**src/rtl/id_ex_stage.sv**
```systemverilog
// id_ex_stage: ID/EX pipeline register with load-use bubble, flush squash, hold and writeback patch
module id_ex_stage #(
   parameter int XLEN   = 64,
   parameter int CTRL_W = 8,
   parameter int CNT_W  = 16
) (
   input  logic              clk,
   input  logic              rst_n,
   input  logic              id_valid,
   input  logic [XLEN-1:0]   id_pc,
   input  logic [4:0]        id_rs1,
   input  logic [4:0]        id_rs2,
   input  logic              id_use_rs1,
   input  logic              id_use_rs2,
   input  logic [4:0]        id_rd,
   input  logic [XLEN-1:0]   id_rdata1,
   input  logic [XLEN-1:0]   id_rdata2,
   input  logic [XLEN-1:0]   id_imm,
   input  logic [CTRL_W-1:0] id_ctrl,
   input  logic              id_mem_read,
   input  logic              id_reg_write,
   input  logic              flush_i,
   input  logic              hold_i,
   input  logic              wb_reg_write,
   input  logic [4:0]        wb_rd,
   input  logic [XLEN-1:0]   wb_data,
   output logic              ex_valid,
   output logic [XLEN-1:0]   ex_pc,
   output logic [4:0]        ex_rs1,
   output logic [4:0]        ex_rs2,
   output logic [4:0]        ex_rd,
   output logic [XLEN-1:0]   ex_rdata1,
   output logic [XLEN-1:0]   ex_rdata2,
   output logic [XLEN-1:0]   ex_imm,
   output logic [CTRL_W-1:0] ex_ctrl,
   output logic              ex_mem_read,
   output logic              ex_reg_write,
   output logic              stall_o,
   output logic [CNT_W-1:0]  bubble_cnt
);
   logic load_use, ld, take, patch, bubble;
   assign load_use = id_valid & ex_valid & ex_mem_read & (ex_rd != 5'd0) &
                     ((id_use_rs1 & (id_rs1 == ex_rd)) | (id_use_rs2 & (id_rs2 == ex_rd)));
   assign stall_o  = (load_use | hold_i) & ~flush_i;
   assign ld       = flush_i | (~hold_i & ~load_use);
   assign take     = ~flush_i & ~hold_i & ~load_use & id_valid;
   assign patch    = wb_reg_write & (wb_rd != 5'd0);
   assign bubble   = load_use & ~hold_i & ~flush_i;
   // Datapath fields: load from ID on flush or normal advance, patch from writeback while holding
   always_ff @(posedge clk or negedge rst_n) begin
      if (!rst_n) begin
         ex_pc     <= '0;
         ex_rs1    <= '0;
         ex_rs2    <= '0;
         ex_rd     <= '0;
         ex_rdata1 <= '0;
         ex_rdata2 <= '0;
         ex_imm    <= '0;
      end else if (ld) begin
         ex_pc     <= id_pc;
         ex_rs1    <= id_rs1;
         ex_rs2    <= id_rs2;
         ex_rd     <= id_rd;
         ex_rdata1 <= id_rdata1;
         ex_rdata2 <= id_rdata2;
         ex_imm    <= id_imm;
      end else if (hold_i) begin
         if (patch && wb_rd == ex_rs1) ex_rdata1 <= wb_data;
         if (patch && wb_rd == ex_rs2) ex_rdata2 <= wb_data;
      end
   end
   // Control fields: cleared by flush, bubble or invalid ID; frozen while holding
   always_ff @(posedge clk or negedge rst_n) begin
      if (!rst_n) begin
         ex_valid     <= 1'b0;
         ex_mem_read  <= 1'b0;
         ex_reg_write <= 1'b0;
         ex_ctrl      <= '0;
      end else if (flush_i || !hold_i) begin
         ex_valid     <= take;
         ex_mem_read  <= take & id_mem_read;
         ex_reg_write <= take & id_reg_write;
         ex_ctrl      <= take ? id_ctrl : '0;
      end
   end
   // Saturating count of inserted load-use bubbles
   always_ff @(posedge clk or negedge rst_n) begin
      if (!rst_n) bubble_cnt <= '0;
      else if (bubble && !(&bubble_cnt)) bubble_cnt <= bubble_cnt + 1'b1;
   end
endmodule

```
**config.mk**
```make
export PLATFORM = asap7
export DESIGN_NAME = id_ex_stage
export DESIGN_NICKNAME = d
export VERILOG_FILES = /design/src/rtl/id_ex_stage.sv
export SDC_FILE = /design/constraint.sdc
export NUM_CORES = 1
export LEC_CHECK = 0
export BUFFER_PORTS_ARGS = -buffer_cell BUFx2_ASAP7_75t_R
export CAP_MARGIN = 40
export CORE_AREA = 2.5 2.5 28.6 35.3
export CORNER = TC
export CTS_BUF_LIST = BUFx4_ASAP7_75t_R
export DETAILED_ROUTE_END_ITERATION = 10
export DIE_AREA = 0 0 31.1 37.8
export HOLD_SLACK_MARGIN = 2.0
export SLEW_MARGIN = 10
export SYNTH_ARGS = -nofsm -noshare
export SYNTH_HDL_FRONTEND = slang
export SYNTH_SLANG_ARGS = --single-unit
```
**constraint.sdc**
```tcl
# times in ps, capacitances in fF
create_clock -name clk -period 970 [get_ports clk]
set_input_delay 97 -clock clk [delete_from_list [all_inputs] [get_ports clk]]
set_output_delay 97 -clock clk [all_outputs]
set_load 1 [all_outputs]
```
## Yosys cells after proc, flatten, opt, wreduce, memory -nomap -nowiden

Cells that the tools add are included.

- Register bits: 298
- Logic and storage cells: 60
- Output and inout bits: 299
- Input bits: 358
- Bits in writable memories: 0
- Bits in latches: 0
- Memories: 0
- ROM bits: 0

- Equality and inequality tests: 4
- Bitwise gates (word level): 22
- $mul: 0
- $add $sub $neg: 1
- Multiplexer cells: 7
- $lt $le $gt $ge: 0
- Div/mod/pow operators: 0
- Shifts and indexed selects: 0
- Reduce and logical (&&, ||, !) cells: 14

Operator list:

| kind | number |
|---|---|
| 64-bit 2-to-1 mux | 6 |
| 5-bit == test | 4 |
| 16-bit by 1-bit adder with 16-bit output (second input constant) | 1 |
| 1-bit AND | 16 |
| 16-bit AND reduction | 1 |
| 5-bit nonzero test | 2 |
| 8-bit 2-to-1 mux | 1 |
| 2-bit nonzero test | 3 |
| 2-bit AND reduction | 2 |
| 1-bit logical AND | 3 |
| 1-bit NOT | 3 |
| 1-bit bitwise OR | 3 |
| 1-bit logical NOT | 2 |
| 1-bit logical OR | 1 |

## Depth between registers and ports, before layout

Gate-level depths: netlist of run 1.

- Depth after elaboration: 9
- Gate-level depth with buffers: 11
- Gate-level depth less buffers: 8

## Worst setup path before layout of run 1

No wires, ideal clock.

- Path kind: input port to output port
- Start: input id_rs1[0]
- End: output stall_o
- Data arrival time: 290.0 ps
- Path slack: 583.0 ps
- Stages: 8
- Data required time: 873.0 ps
- Path buffers: 2
- Cells stage by stage: XOR2x2 > AND4x1 > AOI22x1 > OR2x2 > AO21x2 > INVx3 > BUFx6f > BUFx4f

- Longest elaborated chain between the ends: 6

Ends and longest elaborated chain:

| item | RTL line | source |
|---|---|---|
| from (decl) | 11 | `input logic [4:0] id_rs1,` |
| 5-bit == test | 43 | `((id_use_rs1 & (id_rs1 == ex_rd)) \| (id_use_rs2 & (id_rs2 == ex_rd)));` |
| 1-bit AND | 43 |  |
| 1-bit bitwise OR | 43 |  |
| 1-bit AND | 42 | `assign load_use = id_valid & ex_valid & ex_mem_read & (ex_rd != 5'd0) &` |
| 1-bit bitwise OR | 44 | `assign stall_o = (load_use \| hold_i) & ~flush_i;` |
| 1-bit AND | 44 |  |
| to (decl) | 38 | `output logic stall_o,` |

No other way between the ends.

## Worst setup path after layout of run 1

- Start: register ex_rd[1]
- End: output stall_o

- Longest elaborated chain between the ends: 6
- Elaborated cells between the ends (all ways): 10
- Classes of those cells: eq/ne (2); bitwise (7); reduce/logical (1)

Ends and longest elaborated chain:

| item | RTL line | source |
|---|---|---|
| from (decl) | 31 | `output logic [4:0] ex_rd,` |
| from (signal assigned) | 63 | `ex_rd <= id_rd;` |
| 5-bit == test | 43 |  |
| 1-bit AND | 43 |  |
| 1-bit bitwise OR | 43 |  |
| 1-bit AND * | 42 |  |
| 1-bit bitwise OR * | 44 |  |
| 1-bit AND * | 44 |  |

Every way passes the cells marked *; elsewhere a longest branch is shown, timed or not.

==> summary.txt, run 1 <==
Status
  – Status: finished, final reports clean

Clock network
  – Clk Tree Root Cell: BUFx4
  – Clock sinks: 298
  – # resized after CTS: 0
  – CTS Hold Bufs: 88
  – Clock slew at reported path FFs: between 15 and 20 ps
  – Setup bufs post-CTS: 0
  – TritonCTS Buffers: 54
  – CTS tree: done
  – CTS H-tree depth: 2
  – Maximum buffer depth of the clock tree: 3
  – Clock Latency Late Sink: 103 ps

STA
  – Max-slew headroom: 0.0655
  – Final Hold Viols: 0
  – Layout Skew: 6.55 ps
  – FMAX: between 1500 and 2000 MHz
  – Slew Viols, Final: 0
  – Final Setup Violations: 0
  – Setup TNS: 0 ps
  – Crit share post-route: 0.668
  – RSZ-0062 raised after global routing: no
  – Clock period minus worst slack: 648 ps
  – Worst-margin pin slew: 299 ps
  – Hold Slack: 16.9 ps

Yosys
  – Compound-gate portion of the synthesized area: 0.226
  – Simple-Gate Fraction of Synth Area: 0.106
  – Mean Syn Cell Area: 0.144 sq um
  – Asr flop ratio synth: 1.00
  – Seq/Total Area, Yosys: 0.537
  – Yosys reg bits: 298
  – Synth Warn #: 1
  – Synth cell types: 33
  – Adder-cell share of the synthesized area: 0
  – Post-Syn Area: 210 sq um
  – Largest family of logic cells by synthesized area: compound AO/OA/AOI/OAI gates
  – Top FF cell, synth: DFFASRHQNx1
  – Cells after Synth: 1,460
  – Xor and xnor area share after synthesis: 0.0222

GRT
  – First-pass GRT wire length: 11,200 um
  – Total congestion overflow: 0
  – Largest net degree at the start of global routing: 148
  – Vias in the first global route: roughly 16,000
  – Total track usage: 0.0784

Pwr
  – Peak VDD IR: around 0.87 mV
  – Reg power frac: 0.402
  – Tot Pwr: ~0.00081 W
  – PD cells: 2710 nW/um^2
  – Clock share of power: 0.346
  – P_sw: 0.000246 W
  – Sw Ratio: 0.302
  – Comb pwr share: 0.252
  – Internal power: 0.000568 W
  – Pleak: 212 nW

Cells and area
  – Nets@finish: 2,989
  – Filler cells: between 4,000 and 5,000
  – Most common cell after layout, fill and taps aside: BUFx2
  – P&R area growth vs syn: 42.9%
  – Share of layout cells above drive strength 1: 0.526
  – Area of the multi-input gates: roughly 75 sq um
  – Most frequent cells in the layout: 900 x BUFx2, 301 x INVx1, 298 x DFFASRHQNx1, 298 x TIEHIx1, 253 x AO21x1
  – ANT cells: 0
  – FF/Latch Area: approximately 110 sq um

Worst setup path
  – Crit Path Category: register to primary output
  – CP Capture Type: primary output
  – Required time of the critical path: 873 ps
  – Startpoint Class: register
  – Critical Path AT: 551 ps
  – Critical path peak fanout: 74

Route
  – TritonRoute pass-1 iters: 4
  – 1st-iter DRT viols: 470
  – Detailed Route WL: a little over 8000 um
  – Routed WL per cell: 2.76 um
  – Detail Route M3 WL: 3370 um
  – Routed vias/inst: 6.35
  – Wire length on M2: approximately 2700 um
  – Antenna-violating nets left: 0
  – Routed via count: 18,800
  – WL M4: 1560 um
  – Number of remaining DRC errors: 0

Floorplan
  – IO Pins: 657
  – Core Area: 843 sq um
  – Die area: between 1000 and 1500 sq um
  – Num rows: 120
  – Die height: approximately 38 um
  – Die width: 31.1 um
  – Initial Util: 0.249

Placed design
  – HPWL Detailed: approximately 6000 um
  – Gpl congestion: between 0.5 and 0.6
  – Buffers on Ports: 656

Hold path
  – Hold Path Class: primary input to register

Run
  – Maxcap violations: 0
## critical path, stage by stage (launching register included)
cell	delay (ps)
DFFASRHQNx1	75
XOR2x2	36
OA211x2	38
AOI22x1	23
OR2x2	29
AO21x2	78
INVx6	56
BUFx24	53
BUFx2	34
## synth_stat cells (2+ instances only)
cell type    instances  area, sq um
OR4x1                8        0.816
AND2x2             148         12.9
AND4x1               3        0.306
NAND2x1             67         5.86
BUFx4f               2        0.233
NOR2x1               4        0.350
INVx1              301         13.2
BUFx3                8        0.700
OA211x2            129         15.0
OA21x2               2        0.204
AO32x1              10         1.17
OR5x1                6        0.700
XOR2x2              19         3.05
BUFx2               64         4.67
BUFx6f              23         3.35
AO21x1             253         22.1
AND5x1               2        0.233
DFFASRHQNx1        298          113
OAI21x1              2        0.233
AO21x2              84         8.57
OR3x1                5        0.437
BUFx12f              2        0.525
XNOR2x2              9         1.44
AND3x1               2        0.175
## metrics by stage
stage                     setup slack [ps]  instance area [sq um]   util  instances
after floorplan                        583                    223      -       1757
after global placement                 364                    272  0.323       2627
after detailed placement               364                    272  0.323       2627
after CTS                              309                    287  0.341       2804
after global routing                   286                    301  0.356       2965
final                                  322                    301  0.356       2965
## kinds of logic after synthesis
family,after synthesis
simple gates,249
buf+inv,401
flops,298
compound gates,482
other cells,1
xor+xnor,29
## area by class of cell
type	count	area share
clock buffers	78	0.0265
multi-input cells	760	0.248
inverters	302	0.0442
tie cells	298	0.0434
clock inverters	11	0.00218
repair buffers	917	0.230
well taps	301	0.0292
flip-flops and latches	298	0.376
## state kept, by name, indices dropped and copies added (netlist names)
signal,cells
ex_reg_write,1
ex_rs2,5
ex_valid,1
ex_mem_read,1
bubble_cnt,16
ex_ctrl,8
ex_pc,64
ex_imm,64
ex_rdata2,64
ex_rd,5
ex_rdata1,64
ex_rs1,5
## layer usage
layer | vias up | GRT usage
M2 | 10100 | 0.152
M5 | 14 | 0.0403
M3 | 1636 | 0.131
M1 | 6742 | -
M7 | - | 0
M4 | 358 | 0.0709
M6 | 12 | 0
## power groups by stage
| stage | clock network [W] | registers (W) | logic, W |
|---|---|---|---|
| floorplan | 0 | 0.000332 | 0.000107 |
| detailed placement | 0 | 0.000334 | 0.000187 |
| CTS | 0.000288 | 0.000327 | 0.000194 |
| global placement | 0 | 0.000333 | 0.000187 |
| finish | 0.000282 | 0.000327 | 0.000205 |
| global route | 0.000301 | 0.000328 | 0.000217 |
## worst paths after layout
check | start | end | slack [ps] | cells past startpoint
min in group asynchronous | rst_n | ex_pc[51] | 30 | 2
worst min-delay path | id_imm[43] | ex_imm[43] | 17 | 2
worst max register to register | ex_rd[1] | ex_rdata1[18] | 343 | 10
max in group asynchronous | rst_n | ex_imm[56] | 723 | 3
worst min register to register | bubble_cnt[15] | bubble_cnt[15] | 61 | 1
worst max-delay path | ex_rd[1] | stall_o | 322 | 8
Power figures use the tool's default switching activity.
==> run 2: changes to the inputs <==
clock period = 640 ps   (was 970 ps; I/O delays follow)
==> summary.txt, run 2 (same netlist as run 1, synthesis figures left out) <==
Placed design
  – HPWL Detailed: 6330 um (+3.6%)
  – Gpl congestion: 0.567 (+0.27%)
  – Buffers on Ports: 656 (unchanged)
  – DP Worst Slack: 155 ps (-209 ps)
  – Post-DP Area: 274 sq um (+0.54%)

Worst setup path
  – Sum of buffers and inverters on the critical path: 3 (unchanged)
  – Crit Path Category: register to primary output
  – Required time of the critical path: 576 ps (-297 ps)
  – Slowest Stage Delay on Critical Path: 74 ps (-4 ps)
  – CP Capture Type: primary output
  – Cell Chain, Critical Path: XOR2x2 > AND4x1 > AOI22x1 > OR2x2 > AO21x2 > INVx6 > BUFx3 > BUFx2
  – Critical path depth: 8 (unchanged)
  – Slowest CP cell: DFFASRHQNx1
  – Startpoint Class: register
  – Worst setup path startpoint: ex_rd[0]
  – Crit path to: stall_o
  – FF-to-FF End: ex_rdata1[37]
  – Reg-to-reg setup timing slack: 105 ps (-238 ps)
  – Critical R2R Launch: ex_rd[1]
  – Cell family with the largest share of critical-path delay: buffers and inverters
  – Critical path peak fanout: 98 (+32%)
  – Critical Path AT: 488 ps (-63 ps)
  – R2R cell count: 9 (-1)

GRT
  – Largest net degree at the start of global routing: 124 (-16%)
  – Vias in the first global route: 18,500 (+15%)
  – Total congestion overflow: 0 (unchanged)
  – First-pass GRT wire length: 12,100 um (+8.4%)
  – Total track usage: 0.0841 (+0.00566)

Cells and area
  – Share of layout cells above drive strength 1: 0.607 (+0.0811)
  – ANT cells: 0 (unchanged)
  – Nets@finish: 3,536 (+18%)
  – P&R area growth vs syn: 61.5%
  – Design area: 340 sq um (+13%)
  – Most frequent cells in the layout: 1,432 x BUFx2, 301 x INVx1, 298 x DFFASRHQNx1, 298 x TIEHIx1, 253 x AO21x1
  – Filler cells: 3,958 (-1.2%)
  – Most common cell after layout, fill and taps aside: BUFx2

Clock network
  – Clock sinks: 298 (unchanged)
  – CTS tree: done
  – TritonCTS Buffers: 53 (-1.9%)
  – Maximum buffer depth of the clock tree: 3 (unchanged)
  – CTS H-tree depth: 2 (unchanged)
  – Clock slew at reported path FFs: 19 ps (about the same)
  – Clock Latency Late Sink: 103 ps (about the same)
  – Clk Tree Root Cell: BUFx4

Floorplan
  – Die height: 37.8 um (unchanged)
  – Die area: 1180 sq um (unchanged)
  – Initial Util: 0.249 (unchanged)
  – Num rows: 120 (unchanged)
  – Die width: 31.1 um (unchanged)
  – IO Pins: 657 (unchanged)
  – Core Area: 843 sq um (unchanged)

STA
  – Layout Skew: 5.65 ps (-0.899 ps)
  – Max-slew headroom: 0.244 (+0.179)
  – Worst setup margin: 87.6 ps (-234 ps)
  – Final Hold Viols: 0 (unchanged)
  – Final Setup Violations: 0 (unchanged)
  – RSZ-0062 raised after global routing: no
  – Crit share post-route: 0.863
  – Worst-margin pin slew: 242 ps (-57.3 ps)
  – Slew Viols, Final: 0 (unchanged)
  – Setup TNS: 0 ps (unchanged)
  – FMAX: 1810 MHz
  – Clock period minus worst slack: 552 ps

Route
  – TritonRoute pass-1 iters: 4 (unchanged)
  – Detailed Route WL: 8880 um (+8.6%)
  – Antenna-violating nets left: 0 (unchanged)
  – Number of remaining DRC errors: 0 (unchanged)
  – Routed via count: 21,400 (+14%)
  – 1st-iter DRT viols: 468 (-0.43%)
  – Routed vias/inst: 6.08 (-4.1%)
  – Routed WL per cell: 2.53 um (-8.4%)

Status
  – Status: finished, final reports clean

Pwr
  – Pleak: 249 nW (+17%)
  – PD cells: 3850 nW/um^2 (+42%)
  – Peak VDD IR: 1.35 mV (+56%)

Run
  – Maxcap violations: 0 (unchanged)

Hold path
  – Hold Path Class: primary input to register
==> run 2: power by group <==
group	switching, W	internal [W]
registers	0.0000197	0.000476
clock network	0.000213	0.000222
logic	0.000165	0.000213
==> run 2: area by class of cell <==
cell class	instances	area, sq um	area share
inverter	302	13.3	0.0391
sequential	298	113	0.332
clock buffer	79	8.06	0.0237
timing repair buffer	1465	108	0.319
tie	298	13.0	0.0384
clock inverter	12	0.729	0.00215
tap	301	8.78	0.0258
multi-input combinational	760	74.6	0.220
==> run 2: routing by layer <==
metal	vias up	share of wire	global-route usage	wire length, um
M6	14	0	0	0
M5	16	0.067	0.0362	597
M4	392	0.18	0.0656	1640
M7	-	0	0	0
M3	1853	0.44	0.152	3880
M2	11300	0.31	0.164	2770
M1	7839	-	-	-
==> run 2: worst min-delay path by stage <==
stage	start	endpoint	slack, ps	cells after the start
after floorplan	rst_n	bubble_cnt[0]	43	0
after global placement	bubble_cnt[15]	bubble_cnt[15]	61	1
after detailed placement	bubble_cnt[15]	bubble_cnt[15]	61	1
after CTS	id_imm[19]	ex_imm[19]	-28	2
after global routing	id_imm[16]	ex_imm[16]	2	4
final	wb_data[59]	ex_rdata1[59]	13	3
==> run 2: timing repair <==
item / CTS / global route
hold endpoints to repair: 381 / 136
setup buffers: 0 / 0
hold buffers: 548 / 230
==> run 2: per-stage QoR <==
| step | cells | total power [W] | hold WS (ps) | util |
|---|---|---|---|---|
| after global placement | 2645 | 0.000788 | 61.4 | 0.325 |
| after CTS | 3284 | 0.00129 | -28.5 | 0.383 |
| after detailed placement | 2645 | 0.000789 | 61.2 | 0.325 |
| after floorplan | 1757 | 0.000666 | 42.8 | - |
| final | 3515 | 0.00131 | 12.6 | 0.403 |
| after global routing | 3515 | 0.00136 | 1.63 | 0.403 |
==> run 2: worst min-delay path, cell delays in order <==
cell	delay, ps
BUFx2	18
OA211x2	32
AO21x1	18
==> run 3: changes to the inputs <==
CORE_AREA = 2.5 2.5 23.7 29.2   (was 2.5 2.5 28.6 35.3)
DIE_AREA = 0 0 26.2 31.7   (was 0 0 31.1 37.8)
clock period = 520 ps   (was 640 ps; I/O delays follow)
==> summary.txt, run 3 (same netlist as run 1, synthesis figures left out) <==
Placed design
  – Buffers on Ports: 656 (unchanged)
  – Gpl congestion: 0.565 (-0.34%)
  – HPWL Detailed: 5830 um (-8.0%)

Run
  – Maxcap violations: 0 (unchanged)

Cells and area
  – Share of layout cells above drive strength 1: 0.615 (+0.00767)
  – FF/Latch Area: 113 sq um (unchanged)
  – Most frequent cells in the layout: 1,505 x BUFx2, 301 x INVx1, 298 x DFFASRHQNx1, 298 x TIEHIx1, 253 x AO21x1
  – Most common cell after layout, fill and taps aside: BUFx2
  – Filler cells: 2,886 (-27%)
  – ANT cells: 0 (unchanged)
  – Nets@finish: 3,599 (+1.8%)
  – P&R area growth vs syn: 62.6%
  – Area of the multi-input gates: 74.6 sq um (unchanged)

Pwr
  – Tot Pwr: 0.00163 W (+24%)
  – Pleak: 254 nW (+2.2%)
  – PD cells: 4760 nW/um^2 (+24%)
  – Peak VDD IR: 2.40 mV (+77%)

STA
  – Final Hold Viols: 0 (unchanged)
  – Max-slew headroom: -1.66 (-1.91)
  – Crit share post-route: 1.32
  – RSZ-0062 raised after global routing: no
  – FMAX: 1460 MHz
  – Layout Skew: 7.48 ps (+1.83 ps)
  – Setup TNS: -12,913 ps (-12,913 ps)
  – Final Setup Violations: 120 (+120)
  – Clock period minus worst slack: 685 ps
  – Worst-margin pin slew: 852 ps (+610 ps)
  – Slew Viols, Final: 171 (+171)
  – Worst setup margin: -165 ps (-252 ps)

Clock network
  – TritonCTS Buffers: 52 (-1.9%)
  – Maximum buffer depth of the clock tree: 3 (unchanged)
  – Clock Latency Late Sink: 102 ps (about the same)
  – Clock sinks: 298 (unchanged)
  – CTS tree: done
  – Clock slew at reported path FFs: 19 ps (about the same)
  – Clk Tree Root Cell: BUFx4
  – CTS H-tree depth: 2 (unchanged)

Route
  – Number of remaining DRC errors: 0 (unchanged)
  – 1st-iter DRT viols: 391 (-16%)
  – Detailed Route WL: 8360 um (-5.9%)
  – Routed WL per cell: 2.41 um (-4.8%)
  – Routed via count: 21,900 (+2.2%)
  – Routed vias/inst: 6.29 (+3.4%)
  – Antenna-violating nets left: 0 (unchanged)
  – TritonRoute pass-1 iters: 4 (unchanged)

Hold path
  – Hold Path Class: primary input to register
  – Hold wc startpoint: hold_i

Worst setup path
  – Startpoint Class: register
  – Critical path peak fanout: 183 (+87%)
  – Critical Path AT: 778 ps (+289 ps)
  – Critical R2R Launch: ex_rd[0]
  – Crit Path Category: register to register
  – Worst setup path startpoint: ex_rd[0]
  – CP Capture Type: register
  – Required time of the critical path: 613 ps (+37 ps)
  – Reg-to-reg setup timing slack: -165 ps (-270 ps)

GRT
  – Total congestion overflow: 0 (unchanged)
  – First-pass GRT wire length: 11,500 um (-5.0%)
  – Vias in the first global route: 18,800 (+1.2%)
  – Largest net degree at the start of global routing: 184 (+48%)
  – Total track usage: 0.111 (+0.0273)

Floorplan
  – IO Pins: 657 (unchanged)
  – Core Area: 559 sq um (-34%)
  – Die area: 831 sq um (-29%)
  – Die height: 31.7 um (-16%)
  – Die width: 26.2 um (-16%)
  – Initial Util: 0.376 (+0.127)
  – Num rows: 98 (-18%)

Status
  – Status: complete, but fails checks
  – Failing checks: max-slew violations, negative setup slack
[run 3: cell types whose count changed in the layout (fill, tap and decap cells not counted)]
cell and delta:
BUFx6f +5, BUFx3 -16, BUFx24 -1, INVx2 -2, BUFx2 +73, BUFx4 +3, BUFx16f +3, INVx4 -1
[run 3: path summary, 6_finish.rpt]
| path | end | cells past startpoint |
|---|---|---|
| worst min register to register | bubble_cnt[15] | 1 |
| worst min-delay path | ex_valid | 3 |
| worst max register to register | ex_rdata1[20] | 8 |
| min in group asynchronous | bubble_cnt[9] | 5 |
| max in group asynchronous | ex_rdata1[13] | 5 |
| worst max-delay path | ex_rdata1[20] | 8 |
[run 3: area by class of cell]
cell class,count,area share
Clock buffer,82,0.0245
Clock inverter,9,0.00153
Inverter,302,0.0388
Multi-Input combinational cell,760,0.218
Sequential cell,298,0.330
Tap cell,196,0.0167
Tie cell,298,0.0381
Timing Repair Buffer,1529,0.332
[run 3: stage by stage]
step	utilization	setup WS [ps]	cell area [sq um]	std cells	hold slack (ps)
floorplan	-	179	223	1757	30.8
global placement	0.483	110	270	2529	59.5
detailed placement	0.484	114	271	2531	58.8
CTS	0.569	42.4	318	3149	-35.5
global route	0.612	22.4	342	3474	4.05
finish	0.612	-165	342	3474	15.6
[run 3: per-layer routing]
| layer | wire length (um) | global-route usage |
|---|---|---|
| M5 | 636 | 0.0559 |
| M7 | 0 | 0 |
| M2 | 2510 | 0.220 |
| M4 | 1660 | 0.0857 |
| M3 | 3550 | 0.195 |
| M6 | 2 | 0 |
[run 3: what timing repair did]
item / 4_1_cts / 5_1_grt
setup buffers: 0 / 0
endpoints found under the hold margin: 401 / 110
hold buffers: 527 / 324
[run 3: power breakdown]
part	total [W]	switching [W]	internal, W
sequential	0.000610	0.0000242	0.000586
combinational	0.000485	0.000206	0.000279
clock	0.000534	0.000252	0.000282
[run 3: worst max-delay path, stage by stage (launching register included)]
cell and delay [ps]:
DFFASRHQNx1 77, XOR2x2 42, AND4x1 34, AOI22x1 18, OR2x2 29, AO21x2 34
BUFx10 36, AO21x2 118, BUFx2 26
